File: config.mk
export PLATFORM = ihp-sg13g2
export DESIGN_NAME = serial_bit_source
export DESIGN_NICKNAME = d
export VERILOG_FILES = /design/src/rtl/serial_bit_source.sv
export SDC_FILE = /design/constraint.sdc
export NUM_CORES = 1
export LEC_CHECK = 0
export ABC_AREA = 1
export BUFFER_PORTS_ARGS = -buffer_cell sg13g2_buf_2
export CORE_UTILIZATION = 32
export CTS_CLUSTER_SIZE = 4
export DETAILED_ROUTE_END_ITERATION = 10
export PLACE_DENSITY_LB_ADDON = 0.3
export SLEW_MARGIN = 20
export SYNTH_ARGS = -nofsm -noshare
export SYNTH_HDL_FRONTEND = slang
export SYNTH_SLANG_ARGS = --single-unit
File: constraint.sdc
create_clock -name clk -period 1.86 [get_ports clk]
set_input_delay 0.279 -clock clk [delete_from_list [all_inputs] [get_ports clk]]
set_output_delay 0.279 -clock clk [all_outputs]
set_load 0.03 [all_outputs]
File: src/rtl/serial_bit_source.sv
// Parallel-to-serial bit source feeding the serial sequence detectors, MSB first.
// Optional even-parity trailer bit when SERIAL_BIT_SOURCE_PARITY_EN is defined.
module serial_bit_source #(
    parameter int WIDTH      = 8,
    parameter int GAP_CYCLES = 1
) (
    input  logic             clk,
    input  logic             rst,
    input  logic             load_valid,
    input  logic [WIDTH-1:0] load_data,
    output logic             load_ready,
    input  logic             stall,
    output logic             w,
    output logic             w_valid,
    output logic             busy,
    output logic             done
);

`ifdef SERIAL_BIT_SOURCE_PARITY_EN
    localparam int NBITS = WIDTH + 1;
`else
    localparam int NBITS = WIDTH;
`endif
    localparam int CW = $clog2(NBITS + 1);
    localparam int GW = (GAP_CYCLES > 0) ? $clog2(GAP_CYCLES + 1) : 1;
    localparam logic [CW-1:0] C_LAST = CW'(NBITS);
    localparam logic [GW-1:0] G_LAST = GW'(GAP_CYCLES);

    localparam logic [1:0] S_IDLE  = 2'd0;
    localparam logic [1:0] S_SHIFT = 2'd1;
    localparam logic [1:0] S_GAP   = 2'd2;

    logic [1:0]       r_state;
    logic [WIDTH-1:0] r_shift;
    logic [CW-1:0]    r_cnt;
    logic [GW-1:0]    r_gcnt;
    logic             r_w;
    logic             r_wv;
    logic             r_busy;
    logic             r_done;
    logic             r_ready;
`ifdef SERIAL_BIT_SOURCE_PARITY_EN
    localparam logic [CW-1:0] C_PAR = CW'(WIDTH);
    logic             r_par;
`endif

    // r_cnt counts bits already presented on w; a bit is consumed by an unstalled edge
    always_ff @(posedge clk or posedge rst) begin
        if (rst) begin
            r_state <= S_IDLE;
            r_shift <= '0;
            r_cnt   <= '0;
            r_gcnt  <= '0;
            r_w     <= 1'b0;
            r_wv    <= 1'b0;
            r_busy  <= 1'b0;
            r_done  <= 1'b0;
            r_ready <= 1'b1;
`ifdef SERIAL_BIT_SOURCE_PARITY_EN
            r_par   <= 1'b0;
`endif
        end else begin
            r_done <= 1'b0;
            case (r_state)
                S_IDLE: begin
                    if (load_valid) begin
                        r_state <= S_SHIFT;
                        r_ready <= 1'b0;
                        r_busy  <= 1'b1;
`ifdef SERIAL_BIT_SOURCE_PARITY_EN
                        r_par   <= ^load_data;
`endif
                        if (!stall) begin
                            r_w     <= load_data[WIDTH-1];
                            r_wv    <= 1'b1;
                            r_shift <= {load_data[WIDTH-2:0], 1'b0};
                            r_cnt   <= CW'(1);
                        end else begin
                            r_shift <= load_data;
                            r_cnt   <= '0;
                        end
                    end
                end
                S_SHIFT: begin
                    if (!stall) begin
                        if (r_cnt == C_LAST) begin
                            r_w    <= 1'b0;
                            r_wv   <= 1'b0;
                            r_done <= 1'b1;
                            if (GAP_CYCLES == 0) begin
                                r_state <= S_IDLE;
                                r_ready <= 1'b1;
                                r_busy  <= 1'b0;
                            end else begin
                                r_state <= S_GAP;
                                r_gcnt  <= '0;
                            end
                        end else begin
                            r_wv  <= 1'b1;
                            r_cnt <= r_cnt + CW'(1);
`ifdef SERIAL_BIT_SOURCE_PARITY_EN
                            if (r_cnt == C_PAR) begin
                                r_w <= r_par;
                            end else begin
                                r_w     <= r_shift[WIDTH-1];
                                r_shift <= {r_shift[WIDTH-2:0], 1'b0};
                            end
`else
                            r_w     <= r_shift[WIDTH-1];
                            r_shift <= {r_shift[WIDTH-2:0], 1'b0};
`endif
                        end
                    end
                end
                S_GAP: begin
                    if (r_gcnt == G_LAST) begin
                        r_state <= S_IDLE;
                        r_ready <= 1'b1;
                        r_busy  <= 1'b0;
                    end else begin
                        r_gcnt <= r_gcnt + GW'(1);
                    end
                end
                default: begin
                    r_state <= S_IDLE;
                    r_ready <= 1'b1;
                    r_busy  <= 1'b0;
                    r_w     <= 1'b0;
                    r_wv    <= 1'b0;
                end
            endcase
        end
    end

    assign w          = r_w;
    assign w_valid    = r_wv;
    assign busy       = r_busy;
    assign done       = r_done;
    assign load_ready = r_ready;

endmodule

==> After elaboration in Yosys (flattened, before gate mapping) <==
Cells that the tools add are included.
{ "word_totals": {"regBits": 20, "input_bits": 12, "output_inout_bits": 5, "elab_cells": 68} }
{ "classes": {"n_addsub": 2, "n_eq_ne": 9, "n_mux": 38, "n_bitwise": 2, "n_reduce_logical": 8} }
{ "ops": {"columns": ["operator", "n"], "rows": [
  ["$mux 8", 4],
  ["$mux 1", 19],
  ["$pmux 8 s2", 1],
  ["$mux 4", 3],
  ["$ne 2x2->1 const B", 6],
  ["$pmux 1 s3", 4],
  ["$reduce_and 4->1", 3],
  ["$mux 2", 4],
  ["$pmux 4 s2", 1],
  ["$pmux 2 s3", 1],
  ["$reduce_and 3->1", 2],
  ["$add 4x1->4 const B", 1],
  ["$eq 4x4->1 const B", 1],
  ["$reduce_bool 2->1", 2],
  ["$eq 2x1->1 const B", 1],
  ["$eq 2x2->1 const B", 1],
  ["$logic_not 2->1", 1],
  ["$not 1->1", 2],
  ["$pmux 1 s2", 1],
  ["$add 1x1->1 const B", 1]
]} }

==> Longest topological paths before layout <==
Gate-level depths: netlist of run 1.
{ "logic_depth": {"ltp_word": 4, "mapped_depth": 8, "ltp_nobuf": 7} }

==> Worst setup path after synthesis of run 1 <==
OpenSTA, ideal clock, no wires.
{ "synth_path": {"path_kind": "input port to flip-flop", "start": "input port stall", "end": "register r_shift[1]", "setup_ps": 119, "arrival_time_ps": 822, "required_time_ps": 1741, "setup_slack_ps": 918, "stages": 8, "n_path_buf": 2, "cell_sequence": "buf_8 nand2_2 nor2_2 nor2_2 nand3_1 buf_8 nand2_1 nand2_1"} }
{ "synth_between": {"elab_chain_cells": 3, "word_cells_on_any_way": 5, "classes_between": "1 x eq/ne; 3 x mux; 1 x reduce/logical"} }
{ "synth_rtl": {"columns": ["element", "line_no", "rtl"], "rows": [
  ["start, declared", "12", "input logic stall,"],
  ["$mux 8", "73", "if (!stall) begin"],
  ["$mux 8", "66", "if (load_valid) begin"],
  ["$pmux 8 s2", "64", "case (r_state)"],
  ["end signal, assigned", "76", "r_shift <= {load_data[WIDTH-2:0], 1'b0};"],
  ["end signal, assigned", "79", "r_shift <= load_data;"],
  ["end signal, assigned", "110", "r_shift <= {r_shift[WIDTH-2:0], 1'b0};"],
  ["end, declared", "34", "logic [WIDTH-1:0] r_shift;"]
]} }
Several ways; a longest one is shown, not always the timed one. The select of a mux whose other input is x is not followed.
A chain may end at the register's enable or synchronous reset.

==> Worst setup path after layout of run 1 <==
{ "layout_path": {"start": "register r_state[1]", "end": "register r_shift[2]"} }
{ "layout_between": {"elab_chain_cells": 3, "word_cells_on_any_way": 8, "classes_between": "4 x eq/ne; 1 x mux; 3 x reduce/logical"} }
{ "layout_rtl": {"columns": ["element", "line_no", "rtl"], "rows": [
  ["start, declared", "33", "logic [1:0] r_state;"],
  ["start signal, assigned", "50", "r_state <= S_IDLE;"],
  ["start signal, assigned", "67", "r_state <= S_SHIFT;"],
  ["start signal, assigned", "91", "r_state <= S_IDLE;"],
  ["$eq 2x1->1 / $logic_not 2->1 (equally long branches)", "64", null],
  ["$ne 2x2->1 (no source line) / $reduce_bool 2->1 (equally long branches)", null, null],
  ["$reduce_and 4->1 (no source line)", null, null]
]} }
Several ways; a longest one is shown, not always the timed one.

==> impl_metrics.env, run 1 <==
export IMPL_startpoint="r_state[1]$_DFFE_PP0P_"
export IMPL_synth_cells=161
export IMPL_layout_cells_non_filler=185
export IMPL_multi_input_area_mm2=0.00101
export IMPL_h_tree_depth=2
export IMPL_synth_cell_types=19
export IMPL_synth_mux_area_share_pct=0
export IMPL_drt_iter0_drc=50
export IMPL_metal3_length_mm=1.77
export IMPL_critical_path_required_ps=1940
export IMPL_placementRows=21
export IMPL_die_w_um=117
export IMPL_ctsHoldBuffers=0
export IMPL_finalInstanceArea_mm2=0.00234
export IMPL_cts_root_buf="buf_4"
export IMPL_p_switching_uw=422
export IMPL_cts_setup_buffers=0
export IMPL_wire_per_inst_um=19.2
export IMPL_synthXorXnorAreaFrac_pct=0.680
export IMPL_cts_tree="done"
export IMPL_crit_path_max_fanout=7
export IMPL_yosys_warnings=1
export IMPL_maxSlewViolCount=0
export IMPL_synth_top_cell_area_share_pct=45.9
export IMPL_critPathArrivalTime_ps=1360
export IMPL_io_pin_count=17
export IMPL_crit_family="simple AND/OR/NAND/NOR gates"
export IMPL_setup_viol=0
export IMPL_hold_viol=0
export IMPL_clk_latency_ps=190
export IMPL_power_total_mw=1.48
export IMPL_ys_top_cells_by_area="dfrbpq_1 46%, nand2_1 23%, nand3_1 6.4%, nand2_2 5.1%, nor2_1 4.4%"
export IMPL_fmax_mhz=777
export IMPL_layout_setup_ws_ps=573
export IMPL_diodes=0
export IMPL_crit_cells=8
export IMPL_nFillCells=444
export IMPL_antenna_left=0
export IMPL_fin_crit_ps=1290
export IMPL_yosys_area_share_simple_pct=43.8
export IMPL_final_common_cell="nand2_1"
export IMPL_cp_start_kind="flop"
export IMPL_tap_cells=0
export IMPL_yosysTopAreaCell="dfrbpq_1"
export IMPL_finalWirelength_mm=3.55
export IMPL_crit_path_end="r_shift[2]$_DFFE_PP0P_"
export IMPL_comb_power_share_pct=29.4
export IMPL_nNetsFinal=199
export IMPL_rsz0062_at_grt="no"
export IMPL_path_cells="inv_2 > nand2_2 > nor2_2 > nor2_2 > nand3_1 > buf_1 > nand2_1 > nand2_1"
export IMPL_grt_pass1_vias=1059
export IMPL_finClkSkew_ps=3.18
export IMPL_swShare_pct=28.5
export IMPL_syn_num_nets=173
export IMPL_period_share_pct=69.2
export IMPL_endpoint_kind="flop"
export IMPL_max_slew_worst_pin_slew_ps=339
export IMPL_synth_comb_area_leader="simple AND/OR/NAND/NOR gates"
export IMPL_antenna_found_initial=0
export IMPL_drcViolationCount=0
export IMPL_power_leakage_nw=260
export IMPL_cts_reportedPaths_clkPinSlew_ps=40
export IMPL_drv_fanout=0
export IMPL_start_util_pct=33.2
export IMPL_core_area_mm2=0.00644
export IMPL_slowest_stage="nand3_1"
export IMPL_clockBufferDepth=2
export IMPL_maxSlewHeadroom_pct=86.5
export IMPL_fp_dieH_um=117
export IMPL_max_cap_violations=0
export IMPL_drive_gt1_share_pct=20.0
export IMPL_hpwl_mm=2.71
export IMPL_num_vias=980
export IMPL_fin_util_pct=36.3
export IMPL_wl_metal2_mm=1.74
export IMPL_place_inst=180
export IMPL_syn_to_final_growth_pct=9.52
export IMPL_rrSetupSlack_ps=570
export IMPL_pre_cts_slack_ps=495
export IMPL_cts_buffers=5
export IMPL_grt_max_degree=9
export IMPL_postSynthAreaPerCell_um2=13.3
export IMPL_worst_hold_slack_ps=286
export IMPL_grt_pass1_wl_mm=5.85
export IMPL_gr_total_overflow=0
export IMPL_power_density_mw_per_mm2=633
export IMPL_ctsResizeCount=0
export IMPL_gp_congestion=0.480
export IMPL_irDropWorstVdd_mv=6.11
export IMPL_clock_sinks=20
export IMPL_crit_buf_inv=2
export IMPL_critical_path_class="flop to flop"
export IMPL_numPortBuffers=16
export IMPL_ff_latch_area_um2=980
export IMPL_pwr_share_clk_pct=13.0
export IMPL_synth_area_mm2=0.00214
export IMPL_r2r_start="r_state[1]$_DFFE_PP0P_"
export IMPL_synth_compound_area_share_pct=2.97
export IMPL_seqPwrFrac_pct=57.5
export IMPL_critPathMaxStageDelay_ps=320
export IMPL_first_pass_iters=4
export IMPL_grt_usage_pct=3.82
export IMPL_ys_ff_latch=20
export IMPL_placed_area_mm2=0.00227
export IMPL_reg2reg_depth=8
export IMPL_power_internal_mw=1.06
export IMPL_ys_seq_area_share_pct=45.9
export IMPL_status="complete, no violations"
export IMPL_die_area_mm2=0.0136
export IMPL_layout_common_cells="67 x nand2_1, 20 x dfrbpq_1, 16 x buf_2, 15 x nand3_1, 13 x nor2_1"
export IMPL_via_per_inst=5.30
export IMPL_routed_wl_metal4_um=51
export IMPL_rr_endpoint="r_shift[2]$_DFFE_PP0P_"
export IMPL_tns_ps=0
export IMPL_min_path_type="flop to flop"
flip-flops by register name, indices dropped and copies added (netlist names):
signal and cells:
r_cnt 4, r_state 2, w_valid 1, done 1
load_ready 1, w 1, r_gcnt 1, r_shift 8
busy 1
routing by layer:
metal / part of all wire, % / up-vias / GRT usage [%]
Metal5: 0 / - / 0
Metal4: 1.4 / 0 / 0.105
Metal3: 50 / 5 / 7.23
Metal2: 49 / 412 / 8.03
Metal1: - / 563 / -
synthesized netlist by cell type (all sizes together):
cell,number
nor2,16
dfrbpq,20
and2,1
buf,5
a21oi,3
o21ai,4
or2,1
inv,12
xnor2,1
nand3,15
nand3b,1
nor3,3
nor2b,2
nand2,77
power groups by stage:
stage               logic, mW  registers, mW  clock network, mW
floorplan               0.327          0.874                  0
finish                  0.436          0.852              0.193
global route            0.494          0.865              0.215
global placement        0.441          0.862                  0
CTS                     0.444          0.854              0.200
detailed placement      0.443          0.859                  0
worst register-to-register path, stage delays in order (launching register included):
cell	delay [ps]
dfrbpq_1	250
inv_2	80
nand2_2	40
nor2_2	40
nor2_2	110
nand3_1	320
buf_1	230
nand2_1	60
nand2_1	40
worst min path at each step:
| stage | from | to | slack, ps | cells past startpoint |
|---|---|---|---|---|
| 4_1_cts | w$_DFFE_PP0P_ | w$_DFFE_PP0P_ | 290 | 2 |
| 5_1_grt | load_valid | load_ready$_DFFE_PP1P_ | 290 | 3 |
| 2_1_floorplan | r_shift[1]$_DFFE_PP0P_ | r_shift[1]$_DFFE_PP0P_ | 270 | 2 |
| 3_5_place_dp | w$_DFFE_PP0P_ | w$_DFFE_PP0P_ | 280 | 2 |
| 3_3_place_gp | w$_DFFE_PP0P_ | w$_DFFE_PP0P_ | 270 | 2 |
| 6_report | w$_DFFE_PP0P_ | w$_DFFE_PP0P_ | 290 | 2 |
cell type report:
| cell class | count | share of cell area (%) |
|---|---|---|
| Sequential cell | 20 | 41.9 |
| Multi-Input combinational cell | 124 | 43.3 |
| Inverter | 12 | 3.03 |
| Clock buffer | 5 | 3.10 |
| Timing Repair Buffer | 24 | 8.69 |
logic make-up (layout without fill, tap and decap cells):
| family | count (synthesis) | after routing |
|---|---|---|
| simple gates | 116 | 116 |
| compound gates | 7 | 7 |
| flops | 20 | 20 |
| xor+xnor | 1 | 1 |
| buf+inv | 17 | 41 |
No activity file was read; power rests on OpenSTA's default activity.
==> run 2: changes to the inputs <==
==> constraint.sdc (replaced) <==
create_clock -name clk -period 1.1 [get_ports clk]
set_input_delay 0.165 -clock clk [delete_from_list [all_inputs] [get_ports clk]]
set_output_delay 0.165 -clock clk [all_outputs]
set_load 0.03 [all_outputs]
==> impl_metrics.env, run 2 (same netlist as run 1, synthesis figures left out) <==
export IMPL_status="complete, no violations"
export IMPL_critical_path_class="flop to flop"
export IMPL_grt_pass1_wl_mm=5.83
export IMPL_core_area_mm2=0.00644
export IMPL_nNetsFinal=206
export IMPL_drt_iter0_drc=58
export IMPL_ff_latch_area_um2=980
export IMPL_gr_total_overflow=0
export IMPL_tap_cells=0
export IMPL_rsz0062_at_grt="yes"
export IMPL_slowest_stage="dfrbpq_1"
export IMPL_hpwl_mm=2.80
export IMPL_drcViolationCount=0
export IMPL_power_leakage_nw=259
export IMPL_wire_per_inst_um=18.8
export IMPL_grt_usage_pct=3.87
export IMPL_finalWirelength_mm=3.61
export IMPL_layout_setup_ws_ps=91.7
export IMPL_path_cells="inv_2 > nand2_2 > nor2_2 > nor2_2 > nand3_1 > buf_2 > nand2_1 > nand2_1"
export IMPL_maxSlewHeadroom_pct=93.4
export IMPL_power_density_mw_per_mm2=1070
export IMPL_first_pass_iters=4
export IMPL_finalInstanceArea_mm2=0.00242
export IMPL_finClkSkew_ps=3.50
export IMPL_min_path_type="input port to flop"
export IMPL_hold_viol=0
export IMPL_fmax_mhz=992
export IMPL_gp_congestion=0.474
export IMPL_max_cap_violations=0
export IMPL_setup_viol=0
export IMPL_via_per_inst=5.34
export IMPL_clk_latency_ps=190
export IMPL_multi_input_area_mm2=0.00102
export IMPL_antenna_found_initial=0
export IMPL_fin_crit_ps=1010
export IMPL_critical_path_required_ps=1180
export IMPL_pre_cts_slack_ps=68.7
export IMPL_hp_start="stall"
export IMPL_numPortBuffers=16
export IMPL_fp_dieH_um=117
export IMPL_nFillCells=431
export IMPL_drv_fanout=0
export IMPL_diodes=0
export IMPL_top_regs="r_shift x8, r_cnt x4, r_state x2"
export IMPL_syn_to_final_growth_pct=13.2
export IMPL_grt_max_degree=9
export IMPL_num_vias=1026
export IMPL_cp_start_kind="flop"
export IMPL_layout_common_cells="67 x nand2_1, 21 x buf_2, 20 x dfrbpq_1, 15 x nand3_1, 12 x nor2_1"
export IMPL_cts_reportedPaths_clkPinSlew_ps=40
export IMPL_cts_setup_buffers=0
export IMPL_startpoint="r_state[1]$_DFFE_PP0P_"
export IMPL_cts_tree="done"
export IMPL_irDropWorstVdd_mv=17.4
export IMPL_grt_pass1_vias=1053
export IMPL_r2r_start="r_state[1]$_DFFE_PP0P_"
export IMPL_clockBufferDepth=2
export IMPL_cts_root_buf="buf_4"
export IMPL_crit_path_max_fanout=6
export IMPL_crit_family="simple AND/OR/NAND/NOR gates"
export IMPL_max_slew_worst_pin_slew_ps=165
export IMPL_crit_buf_inv=2
export IMPL_cts_buffers=5
export IMPL_io_pin_count=17
export IMPL_placementRows=21
export IMPL_die_area_mm2=0.0136
export IMPL_largest_reg_flops=8
export IMPL_start_util_pct=33.2
export IMPL_drive_gt1_share_pct=23.4
export IMPL_final_common_cell="nand2_1"
export IMPL_top_register="r_shift"
export IMPL_die_w_um=117
export IMPL_antenna_left=0
export IMPL_period_share_pct=91.7
export IMPL_maxSlewViolCount=0
export IMPL_clock_sinks=20
export IMPL_critPathMaxStageDelay_ps=250
export IMPL_ctsHoldBuffers=0
export IMPL_h_tree_depth=2
export IMPL_critPathArrivalTime_ps=1090
export IMPL_placed_area_mm2=0.00233
export IMPL_endpoint_kind="flop"
## run 2: changes by cell type in the layout (fill, tap and decap cells not counted), sizes merged
cell  before  now
buf       29   36
## run 2: power by group
group	total, mW	internal, mW	switching [mW]
sequential	1.43	1.34	0.0925
clock	0.327	0.167	0.160
combinational	0.820	0.330	0.490
## run 2: metrics by stage
stage          hold WS [ps]  TNS, ps  cells  utilization [%]  power [mW]
6_report                192        0    192             37.5        2.58
3_5_place_dp            276        0    187             36.2        2.26
4_1_cts                 186        0    192             37.3        2.58
3_3_place_gp            273        0    187             36.2        2.27
2_1_floorplan           266        0    161                -        2.03
5_1_grt                 207    -50.4    192             37.5        2.74
## run 2: layout make-up
class	instances	share of cell area, %
timing repair buffer	31	11.2
clock buffer	5	3.00
sequential	20	40.5
inverter	12	2.93
multi-input combinational	124	42.3
## run 2: repair_timing
action,4_1_cts,5_1_grt
hold endpoints to repair,0,0
resized for setup,0,3
setup endpoints to repair,0,8
## run 2: worst paths after layout
| path | to | slack, ps | cells past startpoint |
|---|---|---|---|
| max | r_shift[2]$_DFFE_PP0P_ | 90 | 8 |
| min | done$_DFF_PP0_ | 190 | 2 |
| max reg2reg | r_shift[2]$_DFFE_PP0P_ | 90 | 8 |
| min reg2reg | w$_DFFE_PP0P_ | 290 | 2 |
| max in group asynchronous | r_state[0]$_DFFE_PP0P_ | 620 | 3 |
| min in group asynchronous | w$_DFFE_PP0P_ | 280 | 2 |
## run 2: worst register-to-register path, stage delays in order, from the launching register on
cell,delay [ps]
dfrbpq_1,250
inv_2,70
nand2_2,40
nor2_2,40
nor2_2,110
nand3_1,130
buf_2,160
nand2_1,50
nand2_1,40
## run 2: routing by layer
metal | routed length, um | global-route usage, %
Metal3 | 1770 | 6.76
Metal4 | 72 | 0
Metal5 | 0 | 0
Metal2 | 1770 | 8.98
